**src/rtl/rr_arb_pkg.sv**
```systemverilog
// rr_arb_pkg: shared constants and the FSM state type for the 8-way
// round-robin arbiter.
//   N_REQ       number of requesters
//   ID_W        width of an encoded requester index
//   arb_state_e arbiter FSM states (binary encoded)
package rr_arb_pkg;

    localparam int N_REQ = 8;
    localparam int ID_W  = 3;

    typedef enum logic [1:0] {
        IDLE  = 2'd0,
        GRANT = 2'd1,
        GAP   = 2'd2
    } arb_state_e;

endpackage

```
**src/rtl/rr_arbiter8_if.sv**
```systemverilog
// rr_arbiter8_if: request/grant bundle between requesters and the arbiter.
//   req       requester -> arbiter, one level-sensitive bit per requester
//   gnt       one-hot grant
//   gnt_id    encoded index of the granted requester
//   gnt_valid any grant asserted
//   timeout   one-cycle pulse after a forced release
// Modports: master = requester side, slave = arbiter side.
interface rr_arbiter8_if;
    import rr_arb_pkg::*;

    logic [N_REQ-1:0] req;
    logic [N_REQ-1:0] gnt;
    logic [ID_W-1:0]  gnt_id;
    logic             gnt_valid;
    logic             timeout;

    modport master (
        output req,
        input  gnt,
        input  gnt_id,
        input  gnt_valid,
        input  timeout
    );

    modport slave (
        input  req,
        output gnt,
        output gnt_id,
        output gnt_valid,
        output timeout
    );

endinterface

```
**src/rtl/rr_prio_enc8.sv**
```systemverilog
// rr_prio_enc8: rotated 8-to-3 priority encoder (combinational).
//   req_i  request vector
//   ptr_i  first index to consider; the search wraps upward mod 8
//   id_o   index of the first set bit at or above ptr_i (mod 8)
//   any_o  at least one request is set
module rr_prio_enc8
    import rr_arb_pkg::*;
(
    input  logic [N_REQ-1:0] req_i,
    input  logic [ID_W-1:0]  ptr_i,
    output logic [ID_W-1:0]  id_o,
    output logic             any_o
);

    logic [2*N_REQ-1:0] dbl;
    logic [2*N_REQ-1:0] shifted;
    logic [N_REQ-1:0]   rot;
    logic [ID_W-1:0]    off;

    // Rotate right by ptr so bit 0 of rot corresponds to requester ptr.
    assign dbl     = {req_i, req_i};
    assign shifted = dbl >> ptr_i;
    assign rot     = shifted[N_REQ-1:0];

    always_comb begin
        off = '0;
        casez (rot)
            8'b???????1: off = 3'd0;
            8'b??????10: off = 3'd1;
            8'b?????100: off = 3'd2;
            8'b????1000: off = 3'd3;
            8'b???10000: off = 3'd4;
            8'b??100000: off = 3'd5;
            8'b?1000000: off = 3'd6;
            8'b10000000: off = 3'd7;
            default:     off = 3'd0;
        endcase
    end

    // 3-bit add wraps the rotated offset back to an absolute index.
    assign id_o  = ptr_i + off;
    assign any_o = |req_i;

endmodule

```
**src/rtl/rr_arbiter8.sv**
```systemverilog
// rr_arbiter8: round-robin arbiter for 8 requesters with a bounded hold time.
//   clk    system clock, rising edge
//   rst_n  asynchronous active-low reset
//   bus    rr_arbiter8_if.slave (req in; gnt, gnt_id, gnt_valid, timeout out)
// Parameter MAXHOLD (2..256): longest grant in cycles before forced release.
//
// state | meaning
// IDLE  | no grant; arbitrate among pending requests from ptr upward
// GRANT | one requester owns the resource; hold counter running
// GAP   | one dead turnaround cycle after any release
module rr_arbiter8
    import rr_arb_pkg::*;
#(
    parameter int MAXHOLD = 16
)
(
    input  logic        clk,
    input  logic        rst_n,
    rr_arbiter8_if.slave bus
);

    localparam int              CNT_W     = $clog2(MAXHOLD + 1);
    localparam logic [CNT_W-1:0] MAXHOLD_C = CNT_W'(MAXHOLD);

    arb_state_e       state_q, state_d;
    logic [ID_W-1:0]  ptr_q, ptr_d;
    logic [CNT_W-1:0] cnt_q, cnt_d;
    logic [N_REQ-1:0] gnt_q, gnt_d;
    logic [ID_W-1:0]  gnt_id_q, gnt_id_d;
    logic             gnt_valid_q, gnt_valid_d;
    logic             timeout_q, timeout_d;

    logic [ID_W-1:0]  enc_id;
    logic             enc_any;
    logic             owner_req;

    rr_prio_enc8 u_enc (
        .req_i (bus.req),
        .ptr_i (ptr_q),
        .id_o  (enc_id),
        .any_o (enc_any)
    );

    assign owner_req = bus.req[gnt_id_q];

    always_comb begin
        state_d     = state_q;
        ptr_d       = ptr_q;
        cnt_d       = cnt_q;
        gnt_d       = gnt_q;
        gnt_id_d    = gnt_id_q;
        gnt_valid_d = gnt_valid_q;
        timeout_d   = 1'b0;
        unique case (state_q)
            IDLE: begin
                if (enc_any) begin
                    state_d     = GRANT;
                    gnt_d       = N_REQ'(1) << enc_id;
                    gnt_id_d    = enc_id;
                    gnt_valid_d = 1'b1;
                    cnt_d       = CNT_W'(1);
                end
            end
            GRANT: begin
                if (!owner_req || (cnt_q == MAXHOLD_C)) begin
                    state_d     = GAP;
                    gnt_d       = '0;
                    gnt_valid_d = 1'b0;
                    ptr_d       = gnt_id_q + ID_W'(1);
                    cnt_d       = '0;
                    // Request still high here means the limit forced the release.
                    timeout_d   = owner_req;
                end else begin
                    cnt_d = cnt_q + CNT_W'(1);
                end
            end
            GAP: begin
                state_d = IDLE;
            end
            default: begin
                state_d = IDLE;
            end
        endcase
    end

    always_ff @(posedge clk or negedge rst_n) begin
        if (!rst_n) begin
            state_q     <= IDLE;
            ptr_q       <= '0;
            cnt_q       <= '0;
            gnt_q       <= '0;
            gnt_id_q    <= '0;
            gnt_valid_q <= 1'b0;
            timeout_q   <= 1'b0;
        end else begin
            state_q     <= state_d;
            ptr_q       <= ptr_d;
            cnt_q       <= cnt_d;
            gnt_q       <= gnt_d;
            gnt_id_q    <= gnt_id_d;
            gnt_valid_q <= gnt_valid_d;
            timeout_q   <= timeout_d;
        end
    end

    assign bus.gnt       = gnt_q;
    assign bus.gnt_id    = gnt_id_q;
    assign bus.gnt_valid = gnt_valid_q;
    assign bus.timeout   = timeout_q;

endmodule

```
**src/flat_wrapper.sv**
```systemverilog
// flat-port wrapper written by rule: the top's interface ports become plain ports
module rr_arbiter8_flat import rr_arb_pkg::*;
#(
    parameter int MAXHOLD = 16
)
  (clk, rst_n, bus_req, bus_gnt, bus_gnt_id, bus_gnt_valid, bus_timeout);
  rr_arbiter8_if bus_i ();
  input  logic clk;
  input  logic rst_n;
  input wire logic [$bits(bus_i.req)-1:0] bus_req;
  output wire logic [$bits(bus_i.gnt)-1:0] bus_gnt;
  output wire logic [$bits(bus_i.gnt_id)-1:0] bus_gnt_id;
  output wire logic [$bits(bus_i.gnt_valid)-1:0] bus_gnt_valid;
  output wire logic [$bits(bus_i.timeout)-1:0] bus_timeout;
  assign bus_i.req = bus_req;
  assign bus_gnt = bus_i.gnt;
  assign bus_gnt_id = bus_i.gnt_id;
  assign bus_gnt_valid = bus_i.gnt_valid;
  assign bus_timeout = bus_i.timeout;
  rr_arbiter8 #(.MAXHOLD(MAXHOLD)) u_core (.clk(clk), .rst_n(rst_n), .bus(bus_i));
endmodule
```
**config.mk**
```make
export PLATFORM = asap7
export DESIGN_NAME = rr_arbiter8_flat
export DESIGN_NICKNAME = d
export VERILOG_FILES = /design/src/rtl/rr_arb_pkg.sv /design/src/rtl/rr_arbiter8_if.sv /design/src/rtl/rr_prio_enc8.sv /design/src/rtl/rr_arbiter8.sv /design/src/flat_wrapper.sv
export SDC_FILE = /design/constraint.sdc
export NUM_CORES = 1
export LEC_CHECK = 0
export ABC_AREA = 1
export BUFFER_PORTS_ARGS = -buffer_cell BUFx2_ASAP7_75t_R
export CORE_AREA = 0.8 0.8 11 11.2
export CORNER = TC
export CTS_BUF_LIST = BUFx2_ASAP7_75t_R
export DETAILED_ROUTE_END_ITERATION = 8
export DIE_AREA = 0 0 11.8 12
export PLACE_DENSITY = 0.55
export SLEW_MARGIN = 15
export SYNTH_ARGS = -nofsm -noshare
export SYNTH_HDL_FRONTEND = slang
export SYNTH_SLANG_ARGS = --single-unit
```
**constraint.sdc**
```tcl
# times in ps, capacitances in fF
create_clock -name clk -period 740 [get_ports clk]
set_input_delay 74 -clock clk [delete_from_list [all_inputs] [get_ports clk]]
set_output_delay 74 -clock clk [all_outputs]
set_load 2 [all_outputs]
```
### After elaboration in Yosys (flattened, before gate mapping)

Cells that the tools add are included.

| cells by class | value |
|---|---|
| add/subtract/negate cells | 3 |
| multiply operators | 0 |
| divide/modulo/power cells | 0 |
| magnitude comparators | 1 |
| eq/ne operators | 11 |
| shifts and indexed selects | 2 |
| multiplexer cells | 17 |
| bitwise logic cells | 0 |
| reduce and logical (&&, ||, !) cells | 10 |

Operator list:

| kind | number |
|---|---|
| 3-bit case mux with 7 select lines | 1 |
| 8-bit 2-to-1 mux | 2 |
| 8-bit case mux with 2 select lines | 1 |
| 16-bit by 3-bit right shift with 8-bit output | 1 |
| 5-bit == test (second input constant) | 2 |
| 5-bit 2-to-1 mux | 2 |
| 5-bit case mux with 2 select lines | 1 |
| 8-bit == test (second input constant) | 1 |
| 2-bit AND reduction | 4 |
| 8-bit OR reduction | 1 |
| 1-bit by 3-bit left shift with 8-bit output (first input constant) | 1 |
| 7-bit == test (second input constant) | 1 |
| 6-bit == test (second input constant) | 1 |
| 5-bit by 1-bit adder with 5-bit output (second input constant) | 1 |
| 1-bit 2-to-1 mux | 5 |
| 4-bit == test (second input constant) | 1 |
| 3-bit by 4-bit less-than comparator with 1-bit output (second input constant) | 1 |
| 2-bit 2-to-1 mux | 2 |
| 2-bit by 1-bit != test with 1-bit output (second input constant) | 2 |
| 2-bit case mux with 2 select lines | 1 |
| 3-bit by 1-bit adder with 3-bit output (second input constant) | 1 |
| 3-bit adder | 1 |
| 1-bit binary-select mux with 3-bit select | 1 |
| 3-bit == test (second input constant) | 1 |
| other kinds (8) | 8 |

| word-level totals | value |
|---|---|
| bits in registers | 23 |
| latch bits | 0 |
| RAM bits | 0 |
| memory bits (read-only) | 0 |
| input bits | 10 |
| output and inout port bits | 13 |
| word-level logic and storage cells | 51 |
| memories | 0 |

### Depth between registers and ports, before layout

Gate-level depths: netlist of the first run.

| logic depth | value |
|---|---|
| word-level depth | 7 |
| gate-level depth with buffers | 17 |
| depth with buffers taken out | 15 |

### Cells and area by module

A second synthesis of the first run with hierarchy kept.

| unflattened totals | value |
|---|---|
| cells, all modules | 270 |
| area total of the unflattened synthesis | 33.738 um^2 |

By module, submodules not included:

| module | instances | cells each | area an instance (um^2) | seq. area each (um^2) |
|---|---|---|---|---|
| rr_arbiter8 | 1 | 164 | 21.855 | 8.719 |
| rr_prio_enc8 | 1 | 106 | 11.883 | 0.000 |

### Least setup slack after synthesis of the first run

No wires, ideal clock.

| timing | value |
|---|---|
| kind | register to register |
| start | register u_core.ptr_q[1] |
| end | register u_core.gnt_q[0], in the netlist u_core.bus.gnt[0] |
| setup time | 24.7 ps |
| arrival time | 386.1 ps |
| data required time | 715.3 ps |
| slack | 329.2 ps |
| stages on the path, launching flop included | 17 |
| buffers on the path | 2 |
| period minus slack after synthesis | 410.8 ps |
| path through | DFFASRHQNx1 -> BUFx6f -> INVx4 -> BUFx12f -> AOI21x1 -> OAI21x1 -> NAND2x2 -> NOR2x2 -> NAND2x2 -> OAI21x1 -> NAND2x2 -> FAx1 -> XOR2x2 -> OR2x2 -> NAND2x2 -> NAND2x2 -> OAI21x1 |

| between the ends | value |
|---|---|
| cells in the longest elaborated chain, start to end | 7 |
| elaborated cells on any way between the ends | 13 |
| classes of those cells | 1 x add/sub; 7 x eq/ne; 2 x shift; 3 x mux |

Ends and longest elaborated chain:

| item | line | RTL |
|---|---|---|
| start, declared | rr_arbiter8.sv:26 | `logic [ID_W-1:0] ptr_q, ptr_d;` |
| start signal, assigned | rr_arbiter8.sv:97 | `ptr_q <= ptr_d;` |
| 16-bit by 3-bit right shift with 8-bit output | rr_prio_enc8.sv:22 | `assign shifted = dbl >> ptr_i;` |
| 8-bit == test, or another cell as far along | rr_prio_enc8.sv:27 | `casez (rot)` |
| 3-bit case mux with 7 select lines | rr_prio_enc8.sv:27 |  |
| 3-bit adder (*) | rr_prio_enc8.sv:41 | `assign id_o = ptr_i + off;` |
| 1-bit by 3-bit left shift with 8-bit output (*) | rr_arbiter8.sv:58 | `gnt_d = N_REQ'(1) << enc_id;` |
| 8-bit 2-to-1 mux (*) | rr_arbiter8.sv:56 | `if (enc_any) begin` |
| 8-bit case mux with 2 select lines (*) | rr_arbiter8.sv:54 | `unique case (state_q)` |
| end signal, assigned | rr_arbiter8.sv:99 | `gnt_q <= gnt_d;` |
| end, declared | rr_arbiter8.sv:28 | `logic [N_REQ-1:0] gnt_q, gnt_d;` |

Mark *: on every way between the ends. The rest lies on a longest branch, timed or not. The select of a mux whose other input is x is not followed.
A chain may end at the register's enable or synchronous reset.

### Final worst setup path of the first run

| timing | value |
|---|---|
| start | register u_core.ptr_q[0] |
| end | register u_core.gnt_q[2], in the netlist u_core.bus.gnt[2] |

The elaborated chain is that of the path after synthesis.

==> out/results.tsv, run 1 <==
stage	metric	value	unit
routing	num_vias	2409	
worst_setup_path	reg2reg_to	u_core.bus.gnt[2]	
worst_setup_path	r2r_start	u_core.ptr_q[0]	
global_routing	grt_max_degree	24	
sta	rsz0062_at_grt	false	
power_and_ir_drop	power	406	uW
run_status	status	finished clean	
power_and_ir_drop	p_sw_share	60.2	%
clock_tree	cts.sinks	23	
synthesis	synth_flop_cell	DFFASRHQNx1	
clock_tree	clk_latency	51	ps
sta	fin_ws	232	ps
placed_design	dp.final_hpwl	517	um
finish	drive_above_1_share	18.7	%
clock_tree	clk_pin_slew	42	ps
routing	first_pass_iters	4	
finish	syn_to_final_growth	9.69	%
power_and_ir_drop	p_comb_share	79.9	%
global_routing	gr-usage-m4	1.00	%
routing	vias_per_cell	6.15	
hold_path	min_path_type	input pin to async pin	
die	num_rows	38	
placed_design	dp_slack	237	ps
finish	nFillCells	551	
routing	drc	0	
synthesis	synth_top_area_share	25.4	%
routing	drt-m2-wl	282	um
routing	drt_iter0_markers	43	
global_routing	use_m2	14.5	%
die	core	104	um^2
placed_design	place.gp.congestion	0.520	
die	start_util	32.9	%
routing	routed_wl	662	um
die	pin_count	23	
worst_setup_path	crit_path_end_kind	flip-flop	
finish	diodes	0	
sta	setup_viol	0	
run	maxCapViolCount	0	
routing	ant_nets	0	
power_and_ir_drop	leakage	0.0238	uW
sta	slew_headroom	52.0	%
routing	m3_length	332	um
synthesis	synth-seq-cells	23	
sta	fin_crit_sh	68.7	%
power_and_ir_drop	power_density	10800	mW/mm^2
worst_setup_path	crit_path_start_kind	flip-flop	
power_and_ir_drop	irDropWorstVdd	0.00230	V
die	die_w	11.8	um
clock_tree	clock_path_buffers	2	
clock_tree	cts_made_buffers	3	
power_and_ir_drop	power_switching	244	uW
worst_setup_path	critical_path_class	flip-flop to flip-flop	
clock_tree	holdBufCountCts	0	
finish	stdcell_area	37.6	um^2
synthesis	synthArstFlopShare	100	%
synthesis	yosysWarnings	1	
worst_setup_path	critical_path.max_fanout	10	
clock_tree	cts-htree-levels	1	
global_routing	grt_pass1_vias	2281	
power_and_ir_drop	power.internal	162	uW
sta	drv_slew	0	
clock_tree	ctsResizeCount	0	
worst_setup_path	rrSetupSlack	232	ps
sta	fin_skew	5.68	ps
global_routing	grt-ovfl-total	0	
synthesis	syn_inst	278	
synthesis	synth_area	34.3	um^2
routing	wl_m4	39	um
synthesis	ys_seq_area_share	25.4	%
clock_tree	cts_setup_buffers	0	
global_routing	grt_use_total	5.86	%
global_routing	grt_util_m3	12.0	%
worst_setup_path	ff2ff_path_depth	15	
sta	period_minus_slack	508	ps
synthesis	synth_common_cells	NAND2x1 (61), OAI21x1 (38), AOI21x1 (35)	
synthesis	yosysMostFrequentCell	NAND2x1	
clock_tree	cts_root_buf	BUFx2	
placed_design	placement.io_buffers	22	
sta	hold_violations	0	
sta	fmax	1970	MHz
synthesis	yosys.area.top_type	DFFASRHQNx1	
power_and_ir_drop	p_seq_share	16.1	%
sta	finalSetupTns	0	ps
clock_tree	cts_tree	done	
placed_design	post_dp_cell_area	37.3	um^2
synthesis	syn_area_per_cell	0.123	um^2
worst_setup_path	crit_required	771	ps
finish	nets	328	
die	die_area	142	um^2
sta	tightest_slew	153	ps
finish	post-route-util	36.1	%
routing	routedWlPerCell	1.69	um
global_routing	top_usage_layer	M2	
synthesis	ys_types	35	
power_and_ir_drop	pwr-share-clk	4.0	%
die	die_height	12	um
synthesis	ys_top_cells_by_area	DFFASRHQNx1 (25%), NAND2x1 (16%), OAI21x1 (13%), AOI21x1 (12%), NAND2x2 (5.1%)	
worst_setup_path	cp.arrival	539	ps
global_routing	grt_pass1_wl	1.08	mm
-- cells by family after synthesis --
| group | Yosys count | share of synthesized area (%) |
|---|---|---|
| other | 1 | 0.128 |
| adders and majority gates | 1 | 0.595 |
| DFF | 23 | 25.4 |
| and+or+nand+nor | 103 | 29.3 |
| AOI/OAI and AO/OA | 92 | 30.8 |
| xor gates and xnor gates | 4 | 1.91 |
| buffers and inverters | 54 | 11.9 |
-- per-layer routing --
layer / up-vias / share of wire [%]
M1: 946 / -
M2: 1362 / 43
M3: 88 / 50
M4: 13 / 5.9
M5: 0 / 1.2
M6: 0 / 0
M7: - / 0
-- power by group through the flow --
stage                     logic [uW]  clock network, uW  registers [uW]
final                            325               16.3            65.3
after global routing             344               17.7            66.1
after CTS                        328               16.7            65.3
after detailed placement         327                  0            66.5
after global placement           326                  0            66.2
after floorplan                  321                  0            59.1
-- worst max-delay path: stages, from the launching register on --
cell and delay, ps:
DFFASRHQNx1 130, BUFx3 56, NAND2x1 21, AOI21x1 21
OAI21x1 14, NAND2x1 28, NOR2x2 21, NAND2x2 16
OAI21x1 18, NAND2x2 18, FAx1 23, XOR2x2 36
OR2x2 30, NAND2x2 17, NAND2x2 17, OAI21x1 16
-- worst max path at each step --
stage	start	endpoint	slack [ps]	cells after the start
final	u_core.ptr_q[0]	u_core.bus.gnt[2]	232	15
after global routing	u_core.ptr_q[0]	u_core.bus.gnt[1]	212	15
after CTS	u_core.ptr_q[0]	u_core.bus.gnt[0]	231	15
after detailed placement	u_core.ptr_q[0]	u_core.bus.gnt[0]	237	15
after global placement	u_core.ptr_q[0]	u_core.bus.gnt[2]	240	15
after floorplan	u_core.ptr_q[1]	u_core.bus.gnt[0]	329	16
-- cell type report --
cell class / instances / area [um^2] / share of cell area (%)
inverters: 41 / 2.07 / 5.50
well taps: 76 / 2.22 / 5.89
flip-flops and latches: 23 / 8.72 / 23.2
repair buffers: 25 / 1.87 / 4.96
tie cells: 23 / 1.01 / 2.67
clock buffers: 3 / 0.219 / 0.581
multi-input cells: 200 / 21.5 / 57.1
clock inverters: 1 / 0.0583 / 0.155
-- sequential cells by signal, indices dropped and copies added, names as in the netlist --
| name | cells |
|---|---|
| u_core.bus.gnt | 8 |
| u_core.cnt_q | 5 |
| u_core.bus.gnt_id | 3 |
| u_core.ptr_q | 3 |
| u_core.state_q | 2 |
| u_core.bus.gnt_valid | 1 |
| u_core.bus.timeout | 1 |
-- stage by stage --
| stage | hold slack, ps | cells |
|---|---|---|
| after floorplan | 52.8 | 300 |
| after global placement | 69.4 | 388 |
| after detailed placement | 69.9 | 388 |
| after CTS | 30.6 | 392 |
| after global routing | 28.7 | 392 |
| final | 27.8 | 392 |
-- cells in the final DEF, fill, tap and decap left out --
cell / Yosys / layout
TIEHIx1: 1 / 23
AO32x1: 1 / 1
INVx2: 4 / 5
NAND2x2: 12 / 12
AND3x1: 9 / 9
AOI211x1: 1 / 1
NOR2x2: 2 / 2
INVx3: 1 / 1
INVx11: 1 / 1
OR3x1: 2 / 2
DFFASRHQNx1: 23 / 23
XOR2x1: 1 / 1
OAI21x1: 38 / 38
XOR2x2: 3 / 3
AOI221x1: 1 / 1
AO21x1: 11 / 11
NOR2x1: 9 / 9
AOI22x1: 2 / 2
AOI21x1: 35 / 35
NAND3x1: 2 / 2
FAx1: 1 / 1
OR4x1: 2 / 2
OA21x2: 3 / 3
AND5x1: 1 / 1
AND2x2: 2 / 2
BUFx3: 2 / 3
BUFx2: 2 / 25
NAND2x1: 61 / 61
INVx4: 1 / 1
OR2x2: 1 / 1
INVx1: 34 / 34
Power figures use the tool's default switching activity.
==> run 2: changes to the inputs <==
==> constraint.sdc (replaced) <==
# times in ps, capacitances in fF
create_clock -name clk -period 510 [get_ports clk]
set_input_delay 51 -clock clk [delete_from_list [all_inputs] [get_ports clk]]
set_output_delay 51 -clock clk [all_outputs]
set_load 2 [all_outputs]
==> out/results.tsv, run 2 (synthesis results as in run 1) <==
stage	metric	value	unit	change
run_status	status	finished clean		unchanged
finish	diodes	0		unchanged
clock_tree	clk_pin_slew	38	ps	was 42 ps
worst_setup_path	r2r_start	u_core.ptr_q[0]		unchanged
sta	fin_ws	55.3	ps	was 232 ps
power_and_ir_drop	pwr-share-clk	4.0	%	about the same
placed_design	dp.final_hpwl	522	um	was 517 um
finish	final_cell_mix	NAND2x1 (61), OAI21x1 (38), AOI21x1 (35), INVx1 (34), BUFx2 (26)		was NAND2x1 (61), OAI21x1 (38), AOI21x1 (35), INVx1 (34), BUFx2 (25)
routing	routed_wl	659	um	was 662 um
global_routing	grt_util_m3	11.6	%	was 12.0%
power_and_ir_drop	p_sw_share	59.9	%	was 60.2%
clock_tree	cts_setup_buffers	0		unchanged
die	pin_count	23		unchanged
power_and_ir_drop	power_density	15700	mW/mm^2	was 10800 mW/mm^2
clock_tree	cts_tree	done		unchanged
clock_tree	cts_root_buf	BUFx2		unchanged
power_and_ir_drop	p_seq_share	15.1	%	was 16.1%
placed_design	placement.io_buffers	22		unchanged
worst_setup_path	critical_path.max_fanout	19		was 10
finish	syn_to_final_growth	9.91	%	was 9.69%
sta	hold_violations	0		unchanged
clock_tree	cts.sinks	23		unchanged
placed_design	dp_slack	65.1	ps	was 237 ps
worst_setup_path	critical_path_class	flip-flop to flip-flop		unchanged
clock_tree	cts-htree-levels	1		unchanged
placed_design	place.gp.congestion	0.540		was 0.520
die	core	104	um^2	unchanged
clock_tree	holdBufCountCts	0		unchanged
finish	post-route-util	36.2	%	was 36.1%
sta	fin_skew	4.65	ps	was 5.68 ps
die	start_util	32.9	%	unchanged
run	maxCapViolCount	0		unchanged
sta	rsz0062_at_grt	false		unchanged
routing	routedWlPerCell	1.68	um	was 1.69 um
worst_setup_path	crit_path_end_kind	flip-flop		unchanged
finish	drive_above_1_share	18.7	%	unchanged
sta	drv_slew	0		unchanged
sta	tightest_slew	116	ps	was 153 ps
die	die_height	12	um	unchanged
die	num_rows	38		unchanged
routing	m3_length	319	um	was 332 um
finish	largest_reg_flops	8		unchanged
worst_setup_path	crit_required	541	ps	was 771 ps
sta	period_minus_slack	455	ps	was 508 ps
global_routing	top_usage_layer	M2		unchanged
routing	drt_iter0_markers	79		was 43
sta	fin_crit_sh	89.2	%	was 68.7%
worst_setup_path	crit_path_start_kind	flip-flop		unchanged
sta	fmax	2200	MHz	was 1970 MHz
global_routing	grt_pass1_vias	2234		was 2281
finish	nets	328		unchanged
finish	final_common_cell	NAND2x1		unchanged
routing	wl_m4	45	um	was 39 um
die	die_area	142	um^2	unchanged
power_and_ir_drop	power	590	uW	was 406 uW
clock_tree	cts_made_buffers	3		unchanged
power_and_ir_drop	p_comb_share	80.8	%	was 79.9%
routing	vias_per_cell	5.98		was 6.15
global_routing	grt-ovfl-total	0		unchanged
power_and_ir_drop	leakage	0.0240	uW	was 0.0238 uW
sta	setup_viol	0		unchanged
sta	finalSetupTns	0	ps	unchanged
routing	drt-m2-wl	287	um	was 282 um
clock_tree	clk_latency	48	ps	was 51 ps
worst_setup_path	cp.arrival	486	ps	was 539 ps
power_and_ir_drop	irDropWorstVdd	0.00294	V	was 0.00230 V
global_routing	grt_pass1_wl	1.11	mm	was 1.08 mm
routing	ant_nets	0		unchanged
global_routing	grt_use_total	5.94	%	was 5.86%
power_and_ir_drop	power_switching	354	uW	was 244 uW
clock_tree	ctsResizeCount	0		unchanged
routing	num_vias	2344		was 2409
routing	drc	0		unchanged
global_routing	grt_max_degree	24		unchanged
power_and_ir_drop	power.internal	236	uW	was 162 uW
die	die_w	11.8	um	unchanged
clock_tree	clock_path_buffers	2		unchanged
worst_setup_path	crit_path_start	u_core.ptr_q[0]		unchanged
global_routing	use_m2	15.4	%	was 14.5%
global_routing	gr-usage-m4	1.03	%	was 1.00%
routing	first_pass_iters	3		was 4
hold_path	min_path_type	input pin to async pin		unchanged
sta	slew_headroom	63.9	%	was 52.0%
==> run 2: changes by cell type in the layout (fill, tap and decap cells not counted) <==
| cell | before | now |
|---|---|---|
| BUFx2 | 25 | 26 |
| BUFx3 | 3 | 2 |
| BUFx6f | 0 | 1 |
| INVx2 | 5 | 4 |
==> run 2: worst paths after layout <==
check                                       endpoint  slack [ps]  cells after the start
worst max-delay path               u_core.bus.gnt[1]          55                     16
worst min-delay path                 u_core.cnt_q[0]          10                      1
worst max register to register     u_core.bus.gnt[1]          55                     16
worst min register to register  u_core.bus.gnt_valid          66                      2
max in group asynchronous            u_core.ptr_q[2]         473                      1
min in group clk                  u_core.bus.timeout          52                      4
==> run 2: power groups by stage <==
stage | clock network (uW) | logic (uW) | registers, uW
6_report | 23.9 | 477 | 89.3
5_1_grt | 26.6 | 506 | 90.7
4_1_cts | 24.6 | 483 | 89.4
3_5_place_dp | 0 | 481 | 91.2
3_3_place_gp | 0 | 479 | 90.8
2_1_floorplan | 0 | 466 | 85.8
==> run 2: final cells by class <==
cell class | count | area (um^2)
Clock buffer | 4 | 0.292
Fill cell | 551 | 66.5
Inverter | 41 | 2.07
Multi-Input combinational cell | 200 | 21.5
Sequential cell | 23 | 8.72
Tap cell | 76 | 2.22
Tie cell | 23 | 1.01
Timing Repair Buffer | 25 | 1.92
==> run 2: per-layer routing <==
layer / share of wire [%] / vias to the layer above
M7: 0 / -
M6: 0 / 0
M5: 1.1 / 0
M4: 6.8 / 9
M3: 48 / 90
M2: 44 / 1299
M1: - / 946
==> run 2: critical path, stage by stage, from the launching register on <==
cell and delay [ps]:
DFFASRHQNx1 66, BUFx6f 32, INVx11 27, NAND2x1 19, AOI21x1 21, OAI21x1 16
NAND2x1 28, NOR2x2 21, NAND2x2 16, OAI21x1 19, NAND2x2 19, FAx1 22
XOR2x2 44, NAND2x1 17, NAND2x2 22, NAND2x2 18, OAI21x1 17
==> run 2: metrics by stage <==
| stage | instances | cell area [um^2] | hold WS, ps |
|---|---|---|---|
| floorplan | 300 | 35.3 | 29.8 |
| global placement | 388 | 37.4 | 69.3 |
| detailed placement | 388 | 37.4 | 69.6 |
| CTS | 392 | 37.7 | 10.7 |
| global route | 392 | 37.7 | 8.19 |
| finish | 392 | 37.7 | 10.3 |
==> run 3: changes to the inputs <==
--- a/config.mk
+++ b/config.mk
@@ -7,11 +7,11 @@
 export LEC_CHECK = 0
 export ABC_AREA = 1
 export BUFFER_PORTS_ARGS = -buffer_cell BUFx2_ASAP7_75t_R
-export CORE_AREA = 0.8 0.8 11 11.2
+export CORE_AREA = 1 1 8.7 14.6
 export CORNER = TC
 export CTS_BUF_LIST = BUFx2_ASAP7_75t_R
 export DETAILED_ROUTE_END_ITERATION = 8
-export DIE_AREA = 0 0 11.8 12
+export DIE_AREA = 0 0 9.7 15.6
 export PLACE_DENSITY = 0.55
 export SLEW_MARGIN = 15
 export SYNTH_ARGS = -nofsm -noshare
==> out/results.tsv, run 3 (synthesis results as in run 1) <==
stage	metric	value	unit	change
power_and_ir_drop	p_sw_share	59.7	%	was 59.9%
worst_setup_path	cp.arrival	487	ps	was 486 ps
finish	drive_above_1_share	18.9	%	was 18.7%
hold_path	min_path_type	input pin to async pin		unchanged
global_routing	grt_use_total	6.09	%	was 5.94%
run	maxCapViolCount	0		unchanged
worst_setup_path	critical_path.max_fanout	16		was 19
clock_tree	clk_pin_slew	38	ps	about the same
power_and_ir_drop	p_seq_share	15.1	%	about the same
die	die_w	9.70	um	was 11.8 um
finish	layout.cells.non_filler	417		was 392
power_and_ir_drop	irDropWorstVdd	0.00380	V	was 0.00294 V
worst_setup_path	critical_path_class	flip-flop to flip-flop		unchanged
global_routing	grt_pass1_wl	1.17	mm	was 1.11 mm
power_and_ir_drop	p_comb_share	81.0	%	was 80.8%
finish	diodes	0		unchanged
placed_design	dp.final_hpwl	595	um	was 522 um
power_and_ir_drop	power_switching	360	uW	was 354 uW
die	pin_count	23		unchanged
worst_setup_path	crit_required	542	ps	was 541 ps
sta	fin_ws	55.9	ps	was 55.3 ps
clock_tree	cts_tree	done		unchanged
sta	slew_headroom	63.3	%	was 63.9%
routing	vias_per_cell	5.63		was 5.98
finish	nets	329		was 328
placed_design	placement.io_buffers	22		unchanged
finish	largest_reg_flops	8		unchanged
finish	final_common_cell	NAND2x1		unchanged
power_and_ir_drop	pwr-share-clk	3.8	%	was 4.0%
sta	fin_skew	4.37	ps	was 4.65 ps
finish	syn_to_final_growth	12.3	%	was 9.91%
routing	drc	0		unchanged
power_and_ir_drop	leakage	0.0242	uW	was 0.0240 uW
routing	drt_iter0_markers	18		was 79
clock_tree	clk_latency	50	ps	was 48 ps
sta	tightest_slew	118	ps	was 116 ps
die	die_height	15.6	um	was 12 um
sta	setup_viol	0		unchanged
routing	ant_nets	0		unchanged
global_routing	grt_pass1_vias	2392		was 2234
clock_tree	cts_root_buf	BUFx2		unchanged
clock_tree	ctsResizeCount	0		unchanged
routing	first_pass_iters	2		was 3
global_routing	grt_max_degree	24		unchanged
clock_tree	holdBufCountCts	0		unchanged
power_and_ir_drop	power_density	15600	mW/mm^2	was 15700 mW/mm^2
die	core	104	um^2	about the same
die	die_area	151	um^2	was 142 um^2
worst_setup_path	crit_slowest_cell	DFFASRHQNx1		unchanged
global_routing	grt-ovfl-total	0		unchanged
placed_design	dp_slack	61.3	ps	was 65.1 ps
placed_design	place.gp.congestion	0.559		was 0.540
worst_setup_path	crit_path_start_kind	flip-flop		unchanged
sta	rsz0062_at_grt	false		unchanged
worst_setup_path	worstPathCellList	INVx4, AOI21x1, OAI21x1, NAND2x1, NOR2x1, OAI21x1, OAI21x1, NAND2x2, FAx1, XOR2x2, OR2x2, NAND2x2, NAND2x2, OAI21x1		was BUFx6f, INVx11, NAND2x1, AOI21x1, OAI21x1, NAND2x1, NOR2x2, NAND2x2, OAI21x1, NAND2x2, FAx1, XOR2x2, NAND2x1, NAND2x2, NAND2x2, OAI21x1
routing	num_vias	2348		was 2344
sta	drv_slew	0		unchanged
sta	hold_violations	0		unchanged
sta	fmax	2200	MHz	about the same
finish	final_cell_mix	NAND2x1 (61), OAI21x1 (38), AOI21x1 (35), INVx1 (34), BUFx2 (25)		was NAND2x1 (61), OAI21x1 (38), AOI21x1 (35), INVx1 (34), BUFx2 (26)
power_and_ir_drop	power.internal	243	uW	was 236 uW
sta	fin_crit_sh	89.0	%	was 89.2%
placed_design	placed_cells	413		was 388
clock_tree	cts_made_buffers	3		unchanged
clock_tree	cts.sinks	23		unchanged
clock_tree	clock_path_buffers	2		unchanged
run_status	status	finished clean		unchanged
clock_tree	cts-htree-levels	1		unchanged
worst_setup_path	cpPeakStageDelay	101	ps	was 66 ps
sta	finalSetupTns	0	ps	unchanged
die	num_rows	50		was 38
routing	routed_wl	723	um	was 659 um
worst_setup_path	crit_top_cell	OAI21x1		was NAND2x2
die	start_util	33.1	%	was 32.9%
worst_setup_path	crit_buf_inv	1		was 2
worst_setup_path	crit_path_end_kind	flip-flop		unchanged
routing	routedWlPerCell	1.73	um	was 1.68 um
worst_setup_path	critical-path-top-delay-family	simple AND/OR/NAND/NOR gates		unchanged
clock_tree	cts_setup_buffers	0		unchanged
sta	period_minus_slack	454	ps	was 455 ps
## run 3: changes by cell type in the layout (fill, tap and decap cells not counted), sizes merged
| cell | change |
|---|---|
| INV | +1 |
## run 3: worst paths after layout
kind / start / to / slack (ps) / cells past startpoint
max in group asynchronous: rst_n / u_core.bus.gnt[5] / 473 / 1
worst min-delay path: rst_n / u_core.ptr_q[0] / 6 / 1
worst max-delay path: u_core.ptr_q[1] / u_core.bus.gnt[2] / 56 / 14
min in group clk: bus_req[3] / u_core.bus.timeout / 52 / 4
worst min register to register: u_core.bus.gnt_valid / u_core.bus.gnt_valid / 66 / 2
worst max register to register: u_core.ptr_q[1] / u_core.bus.gnt[2] / 56 / 14
## run 3: final cells by class
class | count | area, um^2
Clock buffer | 3 | 0.219
Clock inverter | 1 | 0.0583
Fill cell | 573 | 65.0
Inverter | 41 | 2.07
Multi-Input combinational cell | 200 | 21.5
Sequential cell | 23 | 8.72
Tap cell | 100 | 2.92
Tie cell | 23 | 1.01
Timing Repair Buffer | 26 | 2.07
## run 3: power groups by stage
| stage | clock (uW) | combinational [uW] | sequential, uW |
|---|---|---|---|
| after floorplan | 0 | 466 | 85.8 |
| after global placement | 0 | 491 | 93.0 |
| after detailed placement | 0 | 492 | 93.3 |
| after CTS | 24.1 | 494 | 91.6 |
| after global routing | 25.1 | 516 | 93.2 |
| final | 23.0 | 488 | 91.2 |
## run 3: per-layer routing
metal	vias to the layer above	routed length, um	track usage [%]
M2	1312	215	10.1
M4	20	27	0.971
M3	66	452	15.7
M7	-	0	0
M6	0	0	0
M5	0	27	2.23
M1	950	-	-
## run 3: worst register-to-register path, stage by stage (launching register included)
cell and delay (ps):
DFFASRHQNx1 101, INVx4 45, AOI21x1 38, OAI21x1 15, NAND2x1 27, NOR2x1 19, OAI21x1 17, OAI21x1 21
NAND2x2 19, FAx1 22, XOR2x2 33, OR2x2 30, NAND2x2 17, NAND2x2 17, OAI21x1 16
## run 3: through the flow
| step | total power [uW] | utilization, % | hold slack (ps) | cell area [um^2] |
|---|---|---|---|---|
| floorplan | 552 | - | 29.8 | 35.3 |
| global placement | 584 | 36.9 | 69.1 | 38.2 |
| detailed placement | 586 | 36.9 | 69.2 | 38.2 |
| CTS | 609 | 37.2 | 5.91 | 38.5 |
| global route | 634 | 37.2 | 4.85 | 38.5 |
| finish | 602 | 37.2 | 6.01 | 38.5 |
